===== src/rtl/usb_attach_ctrl.sv =====
// usb_attach_ctrl: delayed D+ pull-up attach, soft detach, suspend tracking and RGB status PWM
module usb_attach_ctrl #(
  parameter int TICK_DIV = 48,
  parameter int ATTACH_TICKS = 62500,
  parameter int ACTIVITY_TICKS = 3000,
  parameter int SYNC_STAGES = 2,
  parameter int LED_CHANNELS = 3,
  parameter int PWM_BITS = 8,
  parameter logic [LED_CHANNELS*PWM_BITS-1:0] COLOR_DETACHED = {8'h00, 8'h00, 8'h40},
  parameter logic [LED_CHANNELS*PWM_BITS-1:0] COLOR_ATTACHED = {8'h00, 8'h40, 8'h00},
  parameter logic [LED_CHANNELS*PWM_BITS-1:0] COLOR_SUSPENDED = {8'h10, 8'h00, 8'h00},
  parameter logic [LED_CHANNELS*PWM_BITS-1:0] COLOR_ACTIVITY = {8'h00, 8'hFF, 8'h00}
) (
  input  logic                    clk_i,
  input  logic                    rst_i,
  input  logic                    detach_i,
  input  logic                    sleep_i,
  input  logic                    activity_i,
  output logic                    usb_dp_pu_o,
  output logic [1:0]              state_o,
  output logic [LED_CHANNELS-1:0] led_o
);
  localparam int TW = $clog2(TICK_DIV);
  localparam int AW = $clog2(ATTACH_TICKS + 1);
  localparam int CW = ACTIVITY_TICKS > 0 ? $clog2(ACTIVITY_TICKS + 1) : 1;
  typedef enum logic [1:0] {DETACHED = 2'd0, ATTACHED = 2'd1, SUSPENDED = 2'd2} state_t;
  state_t state_q, state_d;
  logic [TW-1:0] tick_cnt;
  logic tick;
  logic [SYNC_STAGES-1:0] sync_q;
  logic sleep_s;
  logic [AW-1:0] att_q, att_d;
  logic [CW-1:0] act_q, act_d;
  logic [PWM_BITS-1:0] pwm_cnt;
  logic [LED_CHANNELS*PWM_BITS-1:0] duty;
  logic [LED_CHANNELS-1:0] led_d;
  assign tick = tick_cnt == TW'(TICK_DIV - 1);
  assign sleep_s = sync_q[SYNC_STAGES-1];
  assign state_o = state_q;
  always_comb begin
    state_d = state_q;
    att_d = att_q;
    case (state_q)
      DETACHED:
        if (detach_i) att_d = '0;
        else if (tick) begin
          if (att_q == AW'(ATTACH_TICKS - 1)) state_d = ATTACHED;
          else att_d = att_q + 1'b1;
        end
      ATTACHED: begin
        state_d = detach_i ? DETACHED : sleep_s ? SUSPENDED : ATTACHED;
        att_d = detach_i ? '0 : att_q;
      end
      SUSPENDED: begin
        state_d = detach_i ? DETACHED : !sleep_s ? ATTACHED : SUSPENDED;
        att_d = detach_i ? '0 : att_q;
      end
      default: begin
        state_d = DETACHED;
        att_d = '0;
      end
    endcase
    act_d = (state_q != ATTACHED || state_d != ATTACHED) ? '0 :
            activity_i ? CW'(ACTIVITY_TICKS) :
            (tick && act_q != '0) ? act_q - 1'b1 : act_q;
    duty = (state_q == ATTACHED && act_q != '0) ? COLOR_ACTIVITY :
           state_q == ATTACHED ? COLOR_ATTACHED :
           state_q == SUSPENDED ? COLOR_SUSPENDED : COLOR_DETACHED;
  end
  for (genvar k = 0; k < LED_CHANNELS; k++) begin : g_pwm
    assign led_d[k] = pwm_cnt < duty[k*PWM_BITS +: PWM_BITS];
  end
  always_ff @(posedge clk_i) begin
    if (rst_i) begin
      tick_cnt <= '0;
      sync_q <= '0;
      state_q <= DETACHED;
      att_q <= '0;
      act_q <= '0;
      pwm_cnt <= '0;
      usb_dp_pu_o <= 1'b0;
      led_o <= '0;
    end else begin
      tick_cnt <= tick ? '0 : tick_cnt + 1'b1;
      sync_q <= {sync_q[SYNC_STAGES-2:0], sleep_i};
      state_q <= state_d;
      att_q <= att_d;
      act_q <= act_d;
      pwm_cnt <= pwm_cnt + 1'b1;
      usb_dp_pu_o <= state_d != DETACHED;
      led_o <= led_d;
    end
  end
endmodule


===== config.mk =====
export PLATFORM = ihp-sg13g2
export DESIGN_NAME = usb_attach_ctrl
export DESIGN_NICKNAME = d
export VERILOG_FILES = /design/src/rtl/usb_attach_ctrl.sv
export SDC_FILE = /design/constraint.sdc
export NUM_CORES = 1
export LEC_CHECK = 0
export BUFFER_PORTS_ARGS = -buffer_cell sg13g2_buf_4
export CORE_MARGIN = 18
export CORE_UTILIZATION = 50
export DETAILED_ROUTE_END_ITERATION = 10
export HOLD_SLACK_MARGIN = 0.03
export MAX_ROUTING_LAYER = Metal4
export PLACE_DENSITY_LB_ADDON = 0.1
export SYNTH_ARGS = -nofsm -noshare
export SYNTH_HDL_FRONTEND = slang
export SYNTH_SLANG_ARGS = --single-unit

===== constraint.sdc =====
create_clock -name clk_i -period 3.25 [get_ports clk_i]
set_clock_uncertainty 0.15 [all_clocks]
set_input_delay 0.4875 -clock clk_i [delete_from_list [all_inputs] [get_ports clk_i]]
set_output_delay 0.4875 -clock clk_i [all_outputs]
set_load 0.1 [all_outputs]

==> results of run 1 <==
[synth_stat cells (all sizes together)]
cell type and count:
nand4 9, inv 13, nor3 20, mux2 2, xor2 7, a21o 1
xnor2 10, nor2b 5, nand2b 5, or3 8, or4 2, o21ai 21
buf 7, nor2 34, nand2 18, and3 1, nand3b 3, nand3 8
and2 5, a221oi 1, nor4 8, dfrbpq 50, and4 3, or2 4
tiehi 1, a21oi 29
[kinds of logic (layout without fill, tap and decap cells)]
family | count (synthesis) | count (layout) | synth area share [%]
buffers and inverters | 20 | 46 | 2.69
and+or+nand+nor | 133 | 133 | 26.9
xor gates and xnor gates | 17 | 17 | 5.38
muxes | 2 | 2 | 0.791
DFF | 50 | 50 | 53.4
AOI/OAI and AO/OA | 52 | 52 | 10.7
other | 1 | 50 | 0.158
[worst max-delay path, stage by stage (launching register included)]
cell	delay, ns
dfrbpq_1	0.24
and4_1	0.19
nand4_1	0.21
nor4_1	0.23
o21ai_1	0.20
buf_1	0.19
nor3_1	0.12
[how the worst max path moves through the flow]
| stage | to | cells past startpoint | from |
|---|---|---|---|
| 5_1_grt | att_q[1] | 5 | tick_cnt[0] |
| 4_1_cts | att_q[15] | 5 | tick_cnt[0] |
| 3_5_place_dp | act_q[10] | 7 | detach_i |
| 3_3_place_gp | act_q[10] | 7 | detach_i |
| 2_1_floorplan | act_q[6] | 6 | state_o[0] |
| 6_report | act_q[10] | 6 | att_q[0] |
[routing by layer]
| layer | up-vias | track usage [%] |
|---|---|---|
| Metal3 | 26 | 9.04 |
| Metal2 | 858 | 14.6 |
| Metal5 | - | - |
| Metal1 | 1097 | - |
| Metal4 | 0 | 0.0819 |
[through the flow]
stage	setup WS, ns	total power [mW]	cells	instance area [um2]
6_report	1.58	1.11	350	5260
5_1_grt	1.39	1.16	350	5260
4_1_cts	1.59	1.13	350	5260
3_5_place_dp	1.41	0.883	335	5100
3_3_place_gp	1.46	0.882	335	5100
2_1_floorplan	1.66	0.874	324	4950
[cells in the final DEF (no fill, tap or decap), types with 9 or more instances in the layout]
cell type,n
buf_4,19
nand2_1,18
tiehi,50
inv_1,19
o21ai_1,21
dfrbpq_1,50
a21oi_1,27
nand4_1,9
nor2_1,33
nor3_1,19
xnor2_1,10
[cell type report]
class | count | area [um2] | share of cell area [%]
Timing Repair Buffer | 18 | 203 | 3.86
Sequential cell | 50 | 2450 | 46.6
Multi-Input combinational cell | 204 | 2010 | 38.2
Clock buffer | 9 | 131 | 2.48
Inverter | 13 | 70.8 | 1.35
Clock inverter | 6 | 32.7 | 0.621
Tie cell | 50 | 363 | 6.90
[sequential cells by signal, summed over array words and instances (netlist names)]
name,flops
att_q,16
act_q,12
pwm_cnt,8
tick_cnt,6
led_o,3
state_o,2
sync_q,2
usb_dp_pu_o,1
[power by group through the flow]
stage	clock network [mW]	logic, mW	registers, mW
after floorplan	0	0.0191	0.855
after global placement	0	0.0288	0.853
after detailed placement	0	0.0292	0.853
after CTS	0.255	0.0294	0.841
after global routing	0.280	0.0342	0.841
final	0.243	0.0298	0.842
==> run_results.csv, run 1 <==
group,metric,value,unit
clock_tree,root_buffer,"buf_4",
cells_and_area,post-route-util,58.3,%
power_and_ir_drop,power.share.clock,21.8,%
yosys,yosys.area.top_type,"dfrbpq_1",
clock_tree,htree_levels,3,
flow_run,cap_violations,0,
sta,final.setup.tns,0,ns
power_and_ir_drop,combPwrFrac,2.7,%
worst_setup_path,reg2reg_depth,6,
floorplanning,die_y,132,um
grt,gr-total-overflow,0,
yosys,synth_area_leaders,"dfrbpq_1 (53%), a21oi_1 (5.3%), nor2_1 (5.2%)",
power_and_ir_drop,p_leak,253,nW
power_and_ir_drop,swShare,14.4,%
floorplanning,fp.coreArea,0.00903,mm2
cells_and_area,nets,351,
route,drt_pre_antenna_iters,4,
clock_tree,cts_tree,"done",
cells_and_area,area_growth,14.6,%
floorplanning,tap-cell-count,0,
sta,drv_fanout,0,
yosys,synthDistinctLibCells,31,
yosys,netlist_area,0.00459,mm2
place,io_buffers,10,
sta,hold_slack,0.121,ns
hold_path,min_to,"sync_q[1]",
power_and_ir_drop,p_int,0.954,mW
clock_tree,clock_path_buffers,2,
route,wl,6.64,mm
route,wl_metal2,3.68,mm
sta,finalHoldViolCount,0,
worst_setup_path,worst_ep_required_time,3.20,ns
clock_tree,cts_sinks,50,
worst_setup_path,r2r_slack,1.58,ns
route,wl_per_cell,19.0,um
route,via_per_inst,5.66,
worst_setup_path,path_max_fanout,8,
route,route.metal4.wl,117,um
yosys,ys_ff_latch,50,
route,wl_metal3,2.84,mm
grt,grt_max_degree,9,
sta,setup_viol,0,
floorplanning,die-area,0.0174,mm2
cells_and_area,layout-drive-gt1-share,6.86,%
grt,grt_pass1_wl,11.4,mm
hold_path,hold_depth,1,
sta,slew_headroom,82.3,%
route,drc,0,
worst_setup_path,endpoint_kind,"flip-flop",
floorplanning,die_w,132,um
worst_setup_path,reg2reg_to,"act_q[10]",
sta,final.min_clock_period,1.67,ns
power_and_ir_drop,ir_drop,2600,uV
clock_tree,cts_setup_buffers,0,
route,drtIter0Drc,119,
route,drt.antenna.violating_nets,0,
cells_and_area,diodes,0,
place,gp_congestion,0.570,
yosys,synth_cells,275,
status,status,"completed",
cells_and_area,fillers,497,
yosys,ys_seq_area_share,53.4,%
clock_tree,cts_buffers,9,
floorplanning,start_util,50.9,%
route,maxUsedRoutingLayer,"Metal4",
yosys,synth.avg_cell_area,16.7,um2
place,place_hpwl,5.01,mm
sta,timing.fmax,600,MHz
floorplanning,fp-row-count,25,
route,vias,1981,
clock_tree,post_cts_resize_count,0,
power_and_ir_drop,seqPwrFrac,75.5,%
worst_setup_path,reg2reg_from,"att_q[0]",
grt,grt_pass1_vias,2019,
worst_setup_path,crit_type,"reg -> reg",
worst_setup_path,start_kind,"flip-flop",
floorplanning,ios,11,
clock_tree,clkTransAtPathRegs,0.05,ns
power_and_ir_drop,cellPowerDensity,212,mW/mm2
sta,finalCritPeriodShare,51.3,%
worst_setup_path,critPathArrivalTime,1.62,ns
hold_path,hp-class,"reg -> reg",
grt,antenna_found_initial,0,
clock_tree,cts_hold_buf,0,
clock_tree,clk_latency,0.23,ns
sta,worst_slew_pin_slew,0.443,ns
sta,grt_setup_unrepaired,"no",
grt,grt_usage,8.01,%
sta,drv_slew,0,
hold_path,hold_path_startpoint,"sync_q[0]",
yosys,synth_top_cell_area_share,53.4,%
yosys,ys_warn_count,1,
power_and_ir_drop,switching_power,0.160,mW
No activity file was read; power rests on OpenSTA's default activity.
==> run 2: changes to the inputs <==
clock period = 1.7 ns   (was 3.25 ns; I/O delays follow)
==> run 2 against run 1 <==
Against the previous run: non-clock buffer count up 10; combinational power up 110%; first-iteration DRC count down 22%; clock-buffer cell count unchanged.
==> run_results.csv, run 2 (synthesized netlist as in run 1, its figures left out) <==
group,metric,value,unit
clock_tree,clk_latency,0.23,ns
route,drc,0,
power_and_ir_drop,cellPowerDensity,397,mW/mm2
clock_tree,cts_sinks,50,
place,io_buffers,10,
sta,finalCritPeriodShare,89.3,%
worst_setup_path,path_cells,"and4_1 > nand2_1 > nor4_2 > o21ai_1 > buf_1 > nor3_1",
place,gp_congestion,0.570,
sta,drv_fanout,0,
power_and_ir_drop,ir_drop,3260,uV
worst_setup_path,r2r_slack,0.18,ns
sta,hold_slack,0.118,ns
floorplanning,ios,11,
sta,final.min_clock_period,1.52,ns
grt,grt_pass1_vias,2127,
clock_tree,clkTransAtPathRegs,0.05,ns
grt,gr-total-overflow,0,
sta,slew_headroom,89.1,%
cells_and_area,fillers,486,
worst_setup_path,cp-endpoint,"act_q[2]",
route,maxUsedRoutingLayer,"Metal4",
worst_setup_path,crit_start,"tick_cnt[0]",
place,post-place-ws,0.0442,ns
worst_setup_path,start_kind,"flip-flop",
worst_setup_path,slowest_delay,0.24,ns
floorplanning,die_y,132,um
grt,grt_usage,8.23,%
route,wl_metal2,3.78,mm
sta,grt_setup_unrepaired,"no",
sta,setup_ws,0.182,ns
sta,final.setup.tns,0,ns
status,status,"completed",
hold_path,hold_path_startpoint,"detach_i",
sta,finalHoldViolCount,0,
floorplanning,fp.coreArea,0.00903,mm2
route,route.metal4.wl,141,um
place,dpl-instance-area,0.00515,mm2
worst_setup_path,reg2reg_from,"tick_cnt[0]",
worst_setup_path,worst_ep_required_time,1.64,ns
route,drtIter0Drc,93,
worst_setup_path,reg2reg_to,"act_q[2]",
flow_run,cap_violations,0,
clock_tree,cts_tree,"done",
cells_and_area,top_register,"att_q",
clock_tree,htree_levels,3,
sta,timing.fmax,659,MHz
floorplanning,fp-row-count,25,
place,place_hpwl,5.12,mm
floorplanning,start_util,50.9,%
route,drt.antenna.violating_nets,0,
sta,setup_viol,0,
cells_and_area,diodes,0,
power_and_ir_drop,p_leak,248,nW
worst_setup_path,endpoint_kind,"flip-flop",
clock_tree,clock_path_buffers,2,
cells_and_area,largest_reg_flops,16,
floorplanning,die-area,0.0174,mm2
clock_tree,cts_setup_buffers,0,
grt,grt_max_degree,9,
grt,antenna_found_initial,0,
worst_setup_path,reg2reg_depth,6,
grt,grt_pass1_wl,11.6,mm
route,wl_metal3,2.81,mm
clock_tree,cts_buffers,9,
route,wl,6.73,mm
cells_and_area,nets,361,
worst_setup_path,critPathArrivalTime,1.46,ns
hold_path,hp-class,"in -> reg",
floorplanning,tap-cell-count,0,
clock_tree,root_buffer,"buf_4",
cells_and_area,layout-drive-gt1-share,7.50,%
cells_and_area,area_growth,17.2,%
cells_and_area,mostFrequentLayoutCells,"dfrbpq_1 (50), tiehi (50), nor2_1 (33)",
route,via_per_inst,5.60,
floorplanning,die_w,132,um
worst_setup_path,path_max_fanout,6,
route,vias,2017,
route,wl_per_cell,18.7,um
cells_and_area,top_regs,"att_q: 16 flops, act_q: 12 flops, pwm_cnt: 8 flops",
route,drt_pre_antenna_iters,4,
worst_setup_path,crit_type,"reg -> reg",
power_and_ir_drop,power,2.14,mW
sta,worst_slew_pin_slew,0.274,ns
cells_and_area,fin_area,0.00538,mm2
worst_setup_path,crit_slowest_cell,"dfrbpq_1",
sta,drv_slew,0,
run 2: layer usage:
layer   global-route usage [%]  vias up
Metal2                    15.3      868
Metal3                    9.11       33
Metal4                       0        0
Metal5                       -        -
Metal1                       -     1116
run 2: power breakdown:
group / switching [mW] / internal, mW / total (mW)
clock: 0.258 / 0.206 / 0.464
combinational: 0.0408 / 0.0218 / 0.0627
sequential: 0.00929 / 1.60 / 1.61
run 2: repair_timing:
action                     4_1_cts  5_1_grt
resized for setup                0        2
hold endpoints to repair         7        0
setup endpoints to repair        0       12
hold buffers                     3        0
run 2: how the worst min path moves through the flow:
stage	to	slack, ns	cells after the start
3_3_place_gp	sync_q[1]	0.10	1
4_1_cts	state_o[1]	0.11	3
2_1_floorplan	sync_q[1]	0.1	1
6_report	state_o[1]	0.12	3
3_5_place_dp	sync_q[1]	0.11	1
5_1_grt	state_o[1]	0.11	3
run 2: area by class of cell:
class,count,area (um2),share of cell area [%]
inverters,13,70.8,1.32
flip-flops and latches,50,2450,45.5
clock inverters,6,32.7,0.607
clock buffers,9,131,2.43
repair buffers,28,305,5.67
tie cells,50,363,6.75
multi-input cells,204,2030,37.7
run 2: critical path, delay by kind of cell (launching register included):
kind                   cells  cell delay (ns)
AO/OA/AOI/OAI              1             0.13
buffers and inverters      1             0.14
AND/OR/NAND/NOR            4             0.71
flip-flops                 1             0.24
run 2: per-stage QoR:
step	util, %	std cells
after detailed placement	57.0	342
after floorplan	-	324
final	59.6	360
after global routing	59.6	360
after CTS	59.4	360
after global placement	57.0	342
==> run 3: changes to the inputs <==
CORE_ASPECT_RATIO = 0.7   (was default)
==> run 3 against run 2 <==
Against the previous run: non-clock buffer count grew 5; clock power about the same; final area grew 0.30%; sequential share of layout area shrank 0.14 points.
==> run_results.csv, run 3 (synthesized netlist as in run 1, its figures left out) <==
group,metric,value,unit
status,status,"completed",
place,gp_congestion,0.566,
clock_tree,cts_buffers,9,
route,drt_pre_antenna_iters,4,
worst_setup_path,slowest_delay,0.31,ns
sta,slew_headroom,86.0,%
sta,drv_slew,0,
cells_and_area,fillers,446,
worst_setup_path,path_buf_inv,1,
sta,setup_viol,0,
power_and_ir_drop,p_leak,224,nW
cells_and_area,top_regs,"att_q: 16 flops, act_q: 12 flops, pwm_cnt: 8 flops",
cells_and_area,nets,366,
power_and_ir_drop,power,2.14,mW
power_and_ir_drop,ir_drop,4270,uV
cells_and_area,multiInputGateArea,0.00201,mm2
clock_tree,cts_sinks,50,
route,maxUsedRoutingLayer,"Metal4",
floorplanning,die_y,116,um
clock_tree,root_buffer,"buf_4",
floorplanning,fp-row-count,20,
cells_and_area,stdcell_count,365,
worst_setup_path,critPathTopFamily,"simple AND/OR/NAND/NOR gates",
power_and_ir_drop,cellPowerDensity,396,mW/mm2
route,drt.antenna.violating_nets,0,
hold_path,hp-class,"reg -> reg",
route,route.metal4.wl,67,um
floorplanning,die-area,0.0175,mm2
flow_run,cap_violations,0,
cells_and_area,fin_area,0.00540,mm2
worst_setup_path,path_cells,"nand4_1 > buf_1 > nor4_2 > o21ai_1 > or3_1 > a21oi_1",
sta,finalHoldViolCount,0,
sta,worst_slew_pin_slew,0.351,ns
sta,final.setup.tns,0,ns
grt,antenna_found_initial,0,
cells_and_area,area_growth,17.5,%
worst_setup_path,worst_ep_required_time,1.66,ns
clock_tree,clkTransAtPathRegs,0.05,ns
place,dpl-instance-area,0.00516,mm2
sta,setup_ws,0.138,ns
floorplanning,tap-cell-count,0,
route,drc,0,
worst_setup_path,crit_slowest_cell,"nor4_2",
route,via_per_inst,5.57,
route,wl_metal2,3.25,mm
worst_setup_path,cp.depth,6,
cells_and_area,diodes,0,
floorplanning,fp.coreArea,0.00864,mm2
sta,drv_fanout,0,
grt,grt_pass1_vias,2152,
cells_and_area,regArea,0.00245,mm2
place,post-place-ws,0.103,ns
clock_tree,clk_latency,0.24,ns
worst_setup_path,crit_start,"tick_cnt[1]",
clock_tree,clock_path_buffers,2,
cells_and_area,top_register,"att_q",
grt,grt_usage,8.13,%
route,vias,2034,
worst_setup_path,path_max_fanout,6,
worst_setup_path,critPathArrivalTime,1.52,ns
worst_setup_path,crit_type,"reg -> reg",
floorplanning,start_util,53.2,%
route,drtIter0Drc,64,
route,wl_metal3,3.72,mm
grt,grt_pass1_wl,12.0,mm
worst_setup_path,cp-endpoint,"att_q[2]",
sta,grt_setup_unrepaired,"no",
clock_tree,htree_levels,3,
cells_and_area,layout-drive-gt1-share,6.58,%
worst_setup_path,reg2reg_depth,6,
place,dp.cells,344,
worst_setup_path,reg2reg_from,"tick_cnt[1]",
cells_and_area,mostFrequentLayoutCells,"dfrbpq_1 (50), tiehi (50), nor2_1 (33)",
grt,gr-total-overflow,0,
clock_tree,post_cts_resize_count,0,
sta,timing.fmax,640,MHz
worst_setup_path,endpoint_kind,"flip-flop",
cells_and_area,largest_reg_flops,16,
grt,grt_max_degree,9,
sta,finalCritPeriodShare,91.9,%
place,place_hpwl,5.44,mm
worst_setup_path,reg2reg_to,"att_q[2]",
floorplanning,ios,11,
clock_tree,cts_tree,"done",
worst_setup_path,r2r_slack,0.14,ns
worst_setup_path,start_kind,"flip-flop",
sta,final.min_clock_period,1.56,ns
floorplanning,die_w,151,um
route,wl_per_cell,19.3,um
route,wl,7.04,mm
place,io_buffers,10,
==> run 3: layout make-up <==
| cell class | count | area share [%] |
|---|---|---|
| Timing Repair Buffer | 33 | 6.29 |
| Clock buffer | 9 | 2.42 |
| Tie cell | 50 | 6.72 |
| Clock inverter | 6 | 0.605 |
| Sequential cell | 50 | 45.4 |
| Multi-Input combinational cell | 204 | 37.3 |
| Inverter | 13 | 1.31 |
==> run 3: layer usage <==
| metal | vias up | global-route usage [%] |
|---|---|---|
| Metal4 | 0 | 0 |
| Metal3 | 17 | 11.6 |
| Metal2 | 890 | 12.0 |
| Metal1 | 1127 | - |
| Metal5 | - | - |
==> run 3: what timing repair did <==
action / CTS / global route
setup buffers: 0 / 3
hold endpoints to repair: 2 / 4
setup endpoints to repair: 0 / 7
hold buffers: 2 / 1
==> run 3: worst min path at each step <==
stage / startpoint / to / slack [ns] / cells past startpoint
detailed placement: sync_q[0] / sync_q[1] / 0.10 / 1
floorplan: sync_q[0] / sync_q[1] / 0.1 / 1
global placement: sync_q[0] / sync_q[1] / 0.10 / 1
finish: sync_q[0] / sync_q[1] / 0.11 / 1
CTS: activity_i / act_q[1] / 0.03 / 2
global route: detach_i / state_o[1] / 0.10 / 3
==> run 3: power breakdown <==
group          switching [mW]  internal [mW]
clock                   0.260          0.206
combinational          0.0403         0.0218
sequential            0.00931           1.60
==> run 3: per-stage QoR <==
stage / hold slack, ns / utilization, %
finish: 0.114 / 62.5
global route: 0.102 / 62.5
CTS: 0.0319 / 62.0
detailed placement: 0.103 / 59.8
global placement: 0.101 / 59.8
floorplan: 0.0964 / -
==> run 3: worst reg2reg max path, stage by stage, from the launching register on <==
cell	delay, ns
dfrbpq_1	0.24
nand4_1	0.12
buf_1	0.17
nor4_2	0.31
o21ai_1	0.20
or3_1	0.18
a21oi_1	0.08
